==> config.mk <==
export PLATFORM = asap7
export DESIGN_NAME = marquee_ctrl
export DESIGN_NICKNAME = d
export VERILOG_FILES = /design/src/rtl/marquee_pkg.sv /design/src/rtl/marquee_ctrl_seg7_dec.sv /design/src/rtl/marquee_ctrl.sv
export SDC_FILE = /design/constraint.sdc
export NUM_CORES = 1
export LEC_CHECK = 0
export BUFFER_PORTS_ARGS = -buffer_cell BUFx2_ASAP7_75t_R
export CAP_MARGIN = 20
export CORE_ASPECT_RATIO = 0.75
export CORE_UTILIZATION = 31
export CORNER = BC
export CTS_CLUSTER_DIAMETER = 10
export DETAILED_ROUTE_END_ITERATION = 8
export HOLD_SLACK_MARGIN = 3.0
export PLACE_DENSITY = 0.48
export REMOVE_ABC_BUFFERS = 1
export SETUP_SLACK_MARGIN = 2.0
export SLEW_MARGIN = 0
export SYNTH_ARGS = -nofsm -noshare
export SYNTH_HDL_FRONTEND = slang
export SYNTH_SLANG_ARGS = --single-unit
==> constraint.sdc <==
# times in ps, capacitances in fF
create_clock -name clk -period 205 [get_ports clk]
set_input_delay 41 -clock clk [delete_from_list [all_inputs] [get_ports clk]]
set_output_delay 41 -clock clk [all_outputs]
set_load 0.5 [all_outputs]
==> src/rtl/marquee_pkg.sv <==
// marquee_pkg: shared definitions for the scrolling seven-segment marquee.
//   state_t     controller states (IDLE, RUN, PAUSE)
//   SEG_BLANK   active-low pattern with every segment off
//   SEG_D0..9   active-low digit patterns, bit order {g,f,e,d,c,b,a}
//   NPOS        number of scroll positions (0..NPOS-1)
//   stream_nib  digit nibble shown at a given index of the virtual stream
package marquee_pkg;

    typedef enum logic [1:0] {
        IDLE  = 2'd0,
        RUN   = 2'd1,
        PAUSE = 2'd2
    } state_t;

    localparam logic [6:0] SEG_BLANK = 7'h7F;

    localparam logic [6:0] SEG_D0 = 7'h40;
    localparam logic [6:0] SEG_D1 = 7'h79;
    localparam logic [6:0] SEG_D2 = 7'h24;
    localparam logic [6:0] SEG_D3 = 7'h30;
    localparam logic [6:0] SEG_D4 = 7'h19;
    localparam logic [6:0] SEG_D5 = 7'h12;
    localparam logic [6:0] SEG_D6 = 7'h02;
    localparam logic [6:0] SEG_D7 = 7'h78;
    localparam logic [6:0] SEG_D8 = 7'h00;
    localparam logic [6:0] SEG_D9 = 7'h10;

    localparam int         NPOS    = 6;
    localparam logic [2:0] POS_MAX = 3'(NPOS - 1);

    // Any non-BCD nibble decodes to blank, so 4'hF stands in for a blank slot.
    localparam logic [3:0] NIB_BLANK = 4'hF;

    // Stream is {B,B,B,MSG[11:8],MSG[7:4],MSG[3:0],B,B}; index 0 is leftmost.
    function automatic logic [3:0] stream_nib(input logic [11:0] msg,
                                              input logic [3:0]  idx);
        logic [3:0] nib;
        case (idx)
            4'd3:    nib = msg[11:8];
            4'd4:    nib = msg[7:4];
            4'd5:    nib = msg[3:0];
            default: nib = NIB_BLANK;
        endcase
        return nib;
    endfunction

endpackage

==> src/rtl/marquee_ctrl_seg7_dec.sv <==
// seg7_dec: BCD digit to active-low seven-segment pattern.
//   bcd  in  4  digit value; 10..15 produce a blank pattern
//   seg  out 7  active-low segments {g,f,e,d,c,b,a}
module seg7_dec
    import marquee_pkg::*;
(
    input  logic [3:0] bcd,
    output logic [6:0] seg
);

    always_comb begin
        case (bcd)
            4'd0:    seg = SEG_D0;
            4'd1:    seg = SEG_D1;
            4'd2:    seg = SEG_D2;
            4'd3:    seg = SEG_D3;
            4'd4:    seg = SEG_D4;
            4'd5:    seg = SEG_D5;
            4'd6:    seg = SEG_D6;
            4'd7:    seg = SEG_D7;
            4'd8:    seg = SEG_D8;
            4'd9:    seg = SEG_D9;
            default: seg = SEG_BLANK;
        endcase
    end

endmodule

==> src/rtl/marquee_ctrl.sv <==
// marquee_ctrl: run/pause/stop sequencer for a three-digit scrolling display.
// Parameters:
//   DIV_BASE  tick period is 2^(DIV_BASE-speed) clk cycles (legal 4..31)
//   MSG       three BCD digits, [11:8] leftmost when fully on screen
// Ports:
//   clk        in   system clock
//   rst        in   asynchronous active-low reset
//   btn_run    in   run button, active-high, asynchronous to clk
//   btn_pause  in   pause/stop button, active-high, asynchronous to clk
//   dir        in   0 = scroll left (pos up), 1 = scroll right (pos down)
//   speed      in   tick-rate select, 0 = slowest
//   seg3/2/1   out  registered active-low segments, seg3 leftmost
//   pos        out  scroll position 0..5
//   running    out  high while in RUN
// Build option:
//   MARQUEE_BOUNCE_EN  ping-pong scrolling instead of wrapping; direction is
//                      latched from dir when leaving IDLE and flips at the ends.
module marquee_ctrl
    import marquee_pkg::*;
#(
    parameter int          DIV_BASE = 24,
    parameter logic [11:0] MSG      = 12'h123
) (
    input  logic       clk,
    input  logic       rst,
    input  logic       btn_run,
    input  logic       btn_pause,
    input  logic       dir,
    input  logic [1:0] speed,
    output logic [6:0] seg3,
    output logic [6:0] seg2,
    output logic [6:0] seg1,
    output logic [2:0] pos,
    output logic       running
);

    state_t              state;
    logic [DIV_BASE-1:0] presc;
    logic [DIV_BASE-1:0] term;
    logic                tick;

    // [0] first sync flop, [1] second sync flop, [2] previous synced value
    logic [2:0] run_sync;
    logic [2:0] pause_sync;
    logic       run_ev;
    logic       pause_ev;

    logic [3:0] nib3_p0, nib2_p0, nib1_p0;
    logic [6:0] dec3_p0, dec2_p0, dec1_p0;

`ifdef MARQUEE_BOUNCE_EN
    logic dir_q;
`endif

    always_ff @(posedge clk or negedge rst) begin
        if (!rst) begin
            run_sync   <= '0;
            pause_sync <= '0;
        end else begin
            run_sync   <= {run_sync[1:0], btn_run};
            pause_sync <= {pause_sync[1:0], btn_pause};
        end
    end

    assign run_ev   = run_sync[1] & ~run_sync[2];
    assign pause_ev = pause_sync[1] & ~pause_sync[2];

    // 2^(DIV_BASE-speed)-1 is all-ones shifted right by speed. Using >= means a
    // speed-up that leaves the count beyond the new terminal ticks right away.
    assign term = {DIV_BASE{1'b1}} >> speed;
    assign tick = (presc >= term);

    always_ff @(posedge clk or negedge rst) begin
        if (!rst) begin
            state   <= IDLE;
            pos     <= '0;
            presc   <= '0;
            running <= 1'b0;
`ifdef MARQUEE_BOUNCE_EN
            dir_q   <= 1'b0;
`endif
        end else begin
            case (state)
                IDLE: begin
                    pos   <= '0;
                    presc <= '0;
                    // pause_ev has priority, so both buttons together stay idle
                    if (run_ev && !pause_ev) begin
                        state   <= RUN;
                        running <= 1'b1;
`ifdef MARQUEE_BOUNCE_EN
                        dir_q   <= dir;
`endif
                    end
                end
                RUN: begin
                    if (pause_ev) begin
                        state   <= PAUSE;
                        running <= 1'b0;
                    end else if (tick) begin
                        presc <= '0;
`ifdef MARQUEE_BOUNCE_EN
                        if (!dir_q) begin
                            if (pos == POS_MAX) begin
                                dir_q <= 1'b1;
                                pos   <= pos - 3'd1;
                            end else begin
                                pos   <= pos + 3'd1;
                            end
                        end else begin
                            if (pos == 3'd0) begin
                                dir_q <= 1'b0;
                                pos   <= pos + 3'd1;
                            end else begin
                                pos   <= pos - 3'd1;
                            end
                        end
`else
                        if (dir) begin
                            pos <= (pos == 3'd0) ? POS_MAX : pos - 3'd1;
                        end else begin
                            pos <= (pos == POS_MAX) ? 3'd0 : pos + 3'd1;
                        end
`endif
                    end else begin
                        presc <= presc + DIV_BASE'(1);
                    end
                end
                PAUSE: begin
                    if (pause_ev) begin
                        state <= IDLE;
                        pos   <= '0;
                        presc <= '0;
`ifdef MARQUEE_BOUNCE_EN
                        dir_q <= 1'b0;
`endif
                    end else if (run_ev) begin
                        state   <= RUN;
                        running <= 1'b1;
                    end
                end
                default: begin
                    state   <= IDLE;
                    running <= 1'b0;
                end
            endcase
        end
    end

    // Stage p0: pick the three visible stream slots for the current position
    assign nib3_p0 = stream_nib(MSG, {1'b0, pos});
    assign nib2_p0 = stream_nib(MSG, {1'b0, pos} + 4'd1);
    assign nib1_p0 = stream_nib(MSG, {1'b0, pos} + 4'd2);

    seg7_dec u_dec3 (.bcd(nib3_p0), .seg(dec3_p0));
    seg7_dec u_dec2 (.bcd(nib2_p0), .seg(dec2_p0));
    seg7_dec u_dec1 (.bcd(nib1_p0), .seg(dec1_p0));

    // Stage p1: registered segment outputs, one cycle behind pos
    always_ff @(posedge clk or negedge rst) begin
        if (!rst) begin
            seg3 <= SEG_BLANK;
            seg2 <= SEG_BLANK;
            seg1 <= SEG_BLANK;
        end else begin
            seg3 <= dec3_p0;
            seg2 <= dec2_p0;
            seg1 <= dec1_p0;
        end
    end

endmodule

==> run metrics, run 1 <==
share of the synthesized area in the top cell type=53.0%; CTS H-tree lvls=2; simple-gate share of the synthesized area=21.2%; internal power=0.579 mW; detailed placement HPWL=447 um; first-pass GRT wire length=995 um; total routed wirelength=596 um; peak supply drop=5.46 mV; setup_tns=-22.5 ps; final setup fails=8; CTS Root Cell=BUFx4; total CTS buffers=5; area leader, netlist=DFFASRHQNx1; critical path class=reg2reg; NetSw=0.317 mW; Non-Filler Instances=414; Fin. Hold Viols=0; vias in the first global route=2160; XOR/XNOR share of the synthesized area=3.27%; type of origin of the critical path=flip-flop; synthesized area per cell=0.151 um2; fmax=4760 MHz; Fillers=562; Synth Warn #=1; Clock transition at path regs=20 ps; Synth cell types=28; Final WS setup=-5.10 ps; post-synthesis adder-cell area fraction=0%; Avg WL per Cell=1.44 um; Sink Count=48; RSZ-0062 raised after global routing=yes; Compound-Gate Fraction of Synth Area=13.7%; Synth Register Bits=48; layout cell share with drive strength beyond 1=36.2%; Slew @ Worst Pin=124 ps; core area=108 um2; Flop pwr share=39.8%; LEAKAGE=25.0 nW; Final Max Slew Viols=0; initial DRC count=55; Antenna diodes=0; Max FO, Critical Path=5; row count=33; IO Port Bufs=28; Mapped Area=34.3 um2; IO Count=32; Synth Instances=227; commonest non-fill, non-tap cell in the layout=TIEHIx1; Final ANT Viol Nets=0; RD Place Congestion=0.520; drc violations=0; top post-synthesis cells by area=DFFASRHQNx1 53%, AND3x1 5.1%, OAI21x1 4.4%; Die Wd=14.1 um; placed cells=390; Final Skew=3.10 ps; pin count of the biggest net entering global routing=31; most frequent cells in the layout=51 x TIEHIx1, 48 x DFFASRHQNx1, 44 x BUFx3; main combinational cell family by area after synthesis=simple AND/OR/NAND/NOR gates; height of the die=11.1 um; WP data arrival=242 ps; Die ar.=157 um2; Max Cap Viol=0; failing checks=setup timing; clk buf depth=2; combinational power share=36.9%; Clk Latency, worst-skew pair=45 ps; Sw Ratio=35.3%; Slew HR=61.1%; register area share after synthesis=53.0%; CTS tree=done; min Tclk post-route=210 ps; Power per Cell Area=20000 mW/mm2; Detailed Routing Iterations Pass 1=3; Hold Crit Class=in2async; grt ovf=0; GRT Util Overall=4.93%; final worst path period share=102%; Syn-to-layout area delta=30.5%; via count=2370; Starting Density=31.8%; Vias/cell=5.72; nets@finish=354; crit end category=flip-flop; status=finished with violations; Worst EP required=237 ps; Clk network pwr share=23.4%; R2R Setup Slk=-5 ps
-- flip-flops by register name, summed over array words and instances, names as in the netlist --
register / count
pause_sync: 3
pos: 3
presc: 24
run_sync: 3
running: 1
seg1: 4
seg2: 4
seg3: 4
state: 2
-- worst max-delay path, cell delays in order, from the launching register on --
cell and delay, ps:
DFFASRHQNx1 46, OR4x1 32, NOR2x1 14, OAI21x1 16, BUFx3 18, BUFx6f 12
OR3x1 21, XOR2x2 24, AND2x2 14
-- Yosys cell counts, drive strengths merged --
cell type  count
NOR2           6
TIEHI          1
OAI22          1
AO32           4
XNOR2          1
AND2          11
OA22           1
XOR2           6
AO21           7
DFFASRHQN     48
INV           32
OA211          1
OR5            5
AOI22          1
AOI211         1
AOI21          4
OR2            5
AND3          21
NOR3           1
OA21           9
OR4            9
OAI21         13
NAND2         10
OR3           11
BUF           18
-- final timing paths --
path / cells past startpoint / endpoint / from
max: 8 / presc[16]$_DFFE_PN0P_ / presc[4]$_DFFE_PN0P_
min: 1 / presc[9]$_DFFE_PN0P_ / rst
max reg2reg: 8 / presc[16]$_DFFE_PN0P_ / presc[4]$_DFFE_PN0P_
min reg2reg: 1 / run_sync[1]$_DFF_PN0_ / run_sync[0]$_DFF_PN0_
max in group asynchronous: 2 / presc[18]$_DFFE_PN0P_ / rst
min in group clk: 3 / run_sync[0]$_DFF_PN0_ / btn_run
-- cell type report --
type,instances,area (um2),area share [%]
clock buffers,6,0.685,1.53
clock inverters,2,0.175,0.391
well taps,66,1.92,4.30
inverters,32,1.41,3.16
multi-input cells,128,13.2,29.6
repair buffers,81,6.91,15.4
flip-flops and latches,48,18.2,40.6
tie cells,51,2.23,4.98
-- cell families after synthesis --
logic type	count (synthesis)
other	1
AND/OR/NAND/NOR	79
XOR/XNOR	7
AO/OA/AOI/OAI	42
flip-flops	48
buffers and inverters	50
-- timing repair --
item,CTS,global route
resized for setup,0,4
setup endpoints to repair,12,22
hold buffers,2,2
hold endpoints to repair,2,2
pin swaps,13,14
setup buffers,4,8
-- stage by stage --
step	power [mW]	area (um2)	setup WS (ps)	utilization, %	hold slack, ps
after floorplan	0.559	34.9	-25.3	-	15.2
after global placement	0.690	42.3	-12.3	39.3	31.4
after detailed placement	0.690	42.3	-13.5	39.3	31.6
after CTS	0.897	43.7	-5.29	40.6	4.05
after global routing	0.933	44.8	-9.23	41.5	14.9
final	0.896	44.8	-5.10	41.5	14.3
-- routing by layer --
metal	global-route usage (%)	up-vias	wire length, um
M4	2.19	22	51
M3	8.13	106	248
M7	0	-	0
M2	12.5	1304	276
M6	0	0	0
M1	-	938	-
M5	1.69	0	19
-- power groups by stage --
stage / Combinational, mW / Clock (mW) / Sequential [mW]
global placement: 0.321 / 0 / 0.369
global route: 0.350 / 0.224 / 0.359
CTS: 0.322 / 0.215 / 0.360
finish: 0.330 / 0.209 / 0.356
detailed placement: 0.321 / 0 / 0.369
floorplan: 0.184 / 0 / 0.376
No activity file was read; power rests on OpenSTA's default activity.
==> run 2: changes to the inputs <==
--- a/config.mk
+++ b/config.mk
@@ -8,6 +8,7 @@
 export BUFFER_PORTS_ARGS = -buffer_cell BUFx2_ASAP7_75t_R
 export CAP_MARGIN = 20
 export CORE_ASPECT_RATIO = 0.75
+export CORE_MARGIN = 1.2
 export CORE_UTILIZATION = 31
 export CORNER = BC
 export CTS_CLUSTER_DIAMETER = 10
==> run 2 against run 1 <==
Compared with the run above: the run still ends with setup timing unresolved; die area up 6.5%; global-route usage down 0.41 points; clock power about the same; non-clock buffer count down 6; setup slack got worse by 0.48 ps; routed wire length grew 0.50%; highest routed layer unchanged; total power decreased by 1.0%; final cell count down 1.4%; combinational power fell by 4%; critical path depth decreased by 1.
==> run metrics, run 2 (synthesized netlist as in run 1, its figures left out) <==
Sw Ratio=35.5% (+0.15 points); Worst path slowest cell=DFFASRHQNx1; total routed wirelength=599 um (+0.50%); row count=33 (unchanged); area of the multi-input gates=13.2 um2 (-0.22%); Final Max Slew Viols=0 (unchanged); largest reg by FF count=presc; min Tclk post-route=211 ps (+0.481 ps); Die ar.=167 um2 (+6.5%); pin count of the biggest net entering global routing=29 (-6.5%); M4 Track Usage GR=1.77% (-0.42 points); delay-heaviest family, CP=simple AND/OR/NAND/NOR gates; Avg WL per Cell=1.47 um (+2.0%); Fillers=536 (-4.6%); total CTS buffers=5 (unchanged); vias in the first global route=2168 (+0.37%); critical path class=reg2reg; M2 track utilization from global routing=10.7% (-1.8 points); Vias/cell=5.71 (-0.33%); placed cells=387 (-0.77%); Die Wd=14.5 um (+2.8%); CTS Root Cell=BUFx4; Final WS setup=-5.58 ps (-0.481 ps); Max Cap Viol=0 (unchanged); Worst EP required=236 ps (about the same); M3 usage=8.02% (-0.12 points); commonest non-fill, non-tap cell in the layout=TIEHIx1; Syn-to-layout area delta=28.3%; Clock transition at path regs=21 ps (about the same); Antenna diodes=0 (unchanged); via count=2328 (-1.8%); Non-Filler Instances=408 (-1.4%); nets@finish=348 (-1.7%); IO Port Bufs=28 (unchanged); Final ANT Viol Nets=0 (unchanged); max FFs per register=24 (unchanged); drc violations=0 (unchanged); CP peak stage delay=45 ps (about the same); Power per Cell Area=20100 mW/mm2 (+0.64%); Slew @ Worst Pin=50.6 ps (-73.9 ps); crit path cell chain=OR4x1 -> NOR2x1 -> OAI21x1 -> OR5x1 -> BUFx3 -> OAI21x1 -> AND2x2; CTS H-tree lvls=2 (unchanged); Sink Count=48 (unchanged); RD Place Congestion=0.522 (+0.42%); initial DRC count=46 (-16%); combinational power share=35.7% (-1.2 points); WP buf/inv=1 (-1); final setup fails=6 (-2); Worst Hold Slack=5.78 ps (-8.57 ps); WP data arrival=242 ps (about the same); NetSw=0.315 mW (-0.61%); type of origin of the critical path=flip-flop; min-delay src=btn_pause; internal power=0.572 mW (-1.3%); peak supply drop=4.40 mV (-19%); GRT Util Overall=4.53% (-0.41 points); CTS tree=done; Flop pwr share=40.7% (+0.9 points); core area=108 um2 (unchanged); IO Count=32 (unchanged); Post-DP Area=42.0 um2 (-0.76%); Detailed Routing Iterations Pass 1=3 (unchanged); final worst path period share=103% (+0.23 points); clk buf depth=2 (unchanged); Final Cell Area=44.0 um2 (-1.7%); Hold Crit Class=in2reg; Clk network pwr share=23.6% (+0.2 points); detailed placement HPWL=449 um (+0.42%); Critical Path Source=presc[0]$_DFFE_PN0P_; grt ovf=0 (unchanged); Starting Density=31.8% (unchanged); height of the die=11.5 um (+3.6%); Crit path top cell by count=OAI21x1; most used routing layer=M2; crit end category=flip-flop; Tot Pwr=0.887 mW (-1.0%); most frequent cells in the layout=51 x TIEHIx1, 48 x DFFASRHQNx1, 40 x BUFx3; Clk Latency, worst-skew pair=44 ps (about the same); Critical R2R Launch=presc[0]$_DFFE_PN0P_; Max FO, Critical Path=8 (+3); Final Skew=2.72 ps (-0.377 ps); layout cell share with drive strength beyond 1=35.1% (-1.1 points); Fin. Hold Viols=0 (unchanged); R2R Setup Slk=-6 ps (about the same); status=finished with violations; failing checks=setup timing; LEAKAGE=23.8 nW (-4.4%); first-pass GRT wire length=980 um (-1.5%); RSZ-0062 raised after global routing=yes; fmax=4750 MHz (-0.23%); FF+latch area=18.2 um2 (unchanged); Slew HR=84.2% (+23 points)
==> run 2: timing repair <==
| item | CTS | global route |
|---|---|---|
| hold endpoints to repair | 3 | 1 |
| gates resized for setup | 0 | 3 |
| hold buffers | 4 | 1 |
| setup endpoints to repair | 15 | 18 |
| pin swaps | 14 | 9 |
| setup buffers | 5 | 3 |
==> run 2: layer usage <==
layer	routed length [um]	share of wire, %	vias to the layer above
M5	25	4.2	0
M3	263	44	80
M2	266	44	1298
M6	0	0	0
M4	44	7.3	23
M1	-	-	927
M7	0	0	-
==> run 2: worst paths after layout <==
path	depth (start not counted)	to
max in group asynchronous	3	seg1[4]$_DFF_PN1_
min reg2reg	1	run_sync[1]$_DFF_PN0_
max reg2reg	7	presc[23]$_DFFE_PN0P_
min in group asynchronous	3	seg2[1]$_DFF_PN1_
max	7	presc[23]$_DFFE_PN0P_
min	2	pause_sync[0]$_DFF_PN0_
==> run 2: cell type report <==
type                       count  share of cell area (%)
sequential                    48                    41.3
multi-input combinational    128                    30.0
timing repair buffer          75                    14.1
tie                           51                    5.07
tap                           66                    4.37
inverter                      32                    3.21
clock buffer                   6                    1.56
clock inverter                 2                   0.397
==> run 2: power by group through the flow <==
| stage | sequential [mW] | combinational (mW) | clock, mW |
|---|---|---|---|
| after floorplan | 0.376 | 0.184 | 0 |
| after global placement | 0.369 | 0.316 | 0 |
| after detailed placement | 0.369 | 0.317 | 0 |
| after CTS | 0.360 | 0.319 | 0.214 |
| after global routing | 0.364 | 0.338 | 0.226 |
| final | 0.361 | 0.317 | 0.209 |
==> run 2: per-stage QoR <==
| step | util, % | setup slack (ps) | TNS, ps |
|---|---|---|---|
| global placement | 39.0 | -5.53 | -23.5 |
| detailed placement | 39.0 | -10.4 | -61.4 |
| CTS | 40.4 | -4.33 | -9.15 |
| floorplan | - | -25.3 | -388 |
| finish | 40.9 | -5.58 | -16.7 |
| global route | 40.9 | -9.84 | -54.8 |
==> run 3: changes to the inputs <==
--- a/config.mk
+++ b/config.mk
@@ -9,12 +9,12 @@
 export CAP_MARGIN = 20
 export CORE_ASPECT_RATIO = 0.75
 export CORE_MARGIN = 1.2
-export CORE_UTILIZATION = 31
+export CORE_UTILIZATION = 52
 export CORNER = BC
 export CTS_CLUSTER_DIAMETER = 10
 export DETAILED_ROUTE_END_ITERATION = 8
 export HOLD_SLACK_MARGIN = 3.0
-export PLACE_DENSITY = 0.48
+export PLACE_DENSITY = 0.74
 export REMOVE_ABC_BUFFERS = 1
 export SETUP_SLACK_MARGIN = 2.0
 export SLEW_MARGIN = 0
==> run 3 against run 2 <==
Compared with the run above: the flow still finishes with violations (setup timing); design area is 1.4% lower; highest routed layer unchanged; clock skew rose by 3.2 ps; critical path depth up 1; flip-flop and latch count is the same; non-clock buffer count decreased by 1; maximum frequency down 1.1%; clock power shrank 11%; register-to-register slack worse by 2 ps; setup slack lost 2.4 ps; count of clock-buffer cells in the layout unchanged.
==> run metrics, run 3 (synthesized netlist as in run 1, its figures left out) <==
type of origin of the critical path=flip-flop; Starting Density=54.7% (+23 points); commonest non-fill, non-tap cell in the layout=TIEHIx1; Slew @ Worst Pin=71.7 ps (+21.1 ps); Final ANT Viol Nets=0 (unchanged); critical path class=reg2reg; Post-DP Area=41.2 um2 (-1.9%); crit path cell chain=OR4x1 -> NOR2x1 -> OAI21x1 -> BUFx6f -> BUFx6f -> OR3x1 -> XOR2x2 -> AND2x2; CP peak stage delay=48 ps (+3 ps); Fin. Hold Viols=0 (unchanged); Clock transition at path regs=34 ps (+13 ps); Power per Cell Area=19900 mW/mm2 (-1.2%); Syn-to-layout area delta=26.6%; status=finished with violations; nets@finish=347 (-0.29%); Slew HR=77.6% (-6.6 points); final worst path period share=104% (+1.2 points); Vias/cell=5.95 (+4.2%); WP data arrival=242 ps (about the same); Tot Pwr=0.864 mW (-2.6%); Critical R2R Launch=presc[3]$_DFFE_PN0P_; Final WS setup=-8.01 ps (-2.43 ps); Hold Crit Class=in2async; Final Max Slew Viols=0 (unchanged); Detailed Routing Iterations Pass 1=3 (unchanged); CTS Root Cell=BUFx2; WP buf/inv=2 (+1); vias in the first global route=2131 (-1.7%); Die ar.=111 um2 (-34%); row count=25 (-24%); RSZ-0062 raised after global routing=yes; IO Port Bufs=28 (unchanged); Crit path top cell by count=BUFx6f; CTS tree=done; layout cell share with drive strength beyond 1=34.9% (-0.19 points); Worst EP required=234 ps (-3 ps); Avg WL per Cell=1.44 um (-2.1%); total routed wirelength=562 um (-6.2%); setup_tns=-33.9 ps (-17.2 ps); Finished Core Util=69.3% (+28 points); cells on worst reg2reg path=8 (+1); wire length on M3=270 um (+2.7%); clk buf depth=2 (unchanged); Max FO, Critical Path=7 (-1); Final Skew=5.96 ps (+3.24 ps); M4 routed WL=46 um (+4.5%); height of the die=9.43 um (-18%); final setup fails=7 (+1); failing checks=setup timing; pre-CTS setup slack=-9.34 ps (+1.09 ps); drc violations=0 (unchanged); Worst path slowest cell=DFFASRHQNx1; Antenna diodes=0 (unchanged); delay-heaviest family, CP=simple AND/OR/NAND/NOR gates; crit end category=flip-flop; pin count of the biggest net entering global routing=23 (-21%); fmax=4690 MHz (-1.1%); Max Cap Viol=0 (unchanged); initial DRC count=36 (-22%); CTS H-tree lvls=2 (unchanged); largest reg by FF count=presc; peak supply drop=5.65 mV (+29%); Sink Count=48 (unchanged); r2r endpoint=presc[16]$_DFFE_PN0P_; WL M2=226 um (-15%); via count=2325 (-0.13%); Die Wd=11.8 um (-19%); RD Place Congestion=0.563 (+7.7%); core area=62.7 um2 (-42%); LEAKAGE=23.7 nW (-0.51%); R2R Setup Slk=-8 ps (-2 ps); total CTS buffers=5 (unchanged); detailed placement HPWL=433 um (-3.5%); first-pass GRT wire length=949 um (-3.2%); Clk Latency, worst-skew pair=43 ps (about the same); min Tclk post-route=213 ps (+2.43 ps); max FFs per register=24 (unchanged); most frequent cells in the layout=51 x TIEHIx1, 48 x DFFASRHQNx1, 38 x BUFx2, 38 x BUFx3, 32 x INVx1; IO Count=32 (unchanged); GRT Util Overall=6.51% (+2.0 points); grt ovf=0 (unchanged); Final Cell Area=43.4 um2 (-1.4%)
==> run 3: worst max-delay path by stage <==
stage	from	to	cells past startpoint	slack (ps)
finish	presc[3]$_DFFE_PN0P_	presc[16]$_DFFE_PN0P_	8	-8
global route	presc[0]$_DFFE_PN0P_	presc[16]$_DFFE_PN0P_	8	-12
CTS	presc[0]$_DFFE_PN0P_	presc[16]$_DFFE_PN0P_	8	-8
detailed placement	presc[0]$_DFFE_PN0P_	presc[11]$_DFFE_PN0P_	7	-9
global placement	presc[5]$_DFFE_PN0P_	presc[11]$_DFFE_PN0P_	7	-6
floorplan	presc[4]$_DFFE_PN0P_	presc[19]$_DFFE_PN0P_	6	-25
==> run 3: what timing repair did <==
action | CTS | global route
pin swaps | 16 | 9
endpoints found under the hold margin | 3 | 2
endpoints found under the setup margin | 22 | 24
setup buffers | 6 | 5
hold buffers | 3 | 2
gates resized for setup | 3 | 3
==> run 3: cell type report <==
cell class	count	area (um2)
well taps	50	1.46
inverters	32	1.40
clock inverters	2	0.204
tie cells	51	2.23
clock buffers	6	0.539
multi-input cells	128	13.2
fillers	324	19.3
repair buffers	74	6.17
flip-flops and latches	48	18.2
==> run 3: power by group <==
| group | switching [mW] | total, mW | internal, mW |
|---|---|---|---|
| clock network | 0.121 | 0.185 | 0.0645 |
| logic | 0.169 | 0.324 | 0.155 |
| registers | 0.0229 | 0.354 | 0.331 |
==> run 3: through the flow <==
step	instances	hold slack [ps]
after CTS	384	3.90
after detailed placement	367	32.0
after floorplan	259	15.2
after global routing	391	13.9
after global placement	367	31.3
final	391	14.6
==> run 3: per-layer routing <==
| metal | vias up | track usage [%] | part of all wire, % |
|---|---|---|---|
| M6 | 0 | 0 | 0 |
| M5 | 0 | 1.94 | 3.4 |
| M2 | 1261 | 15.5 | 40 |
| M3 | 118 | 12.4 | 48 |
| M1 | 925 | - | - |
| M7 | - | 0 | 0 |
| M4 | 21 | 2.14 | 8.2 |
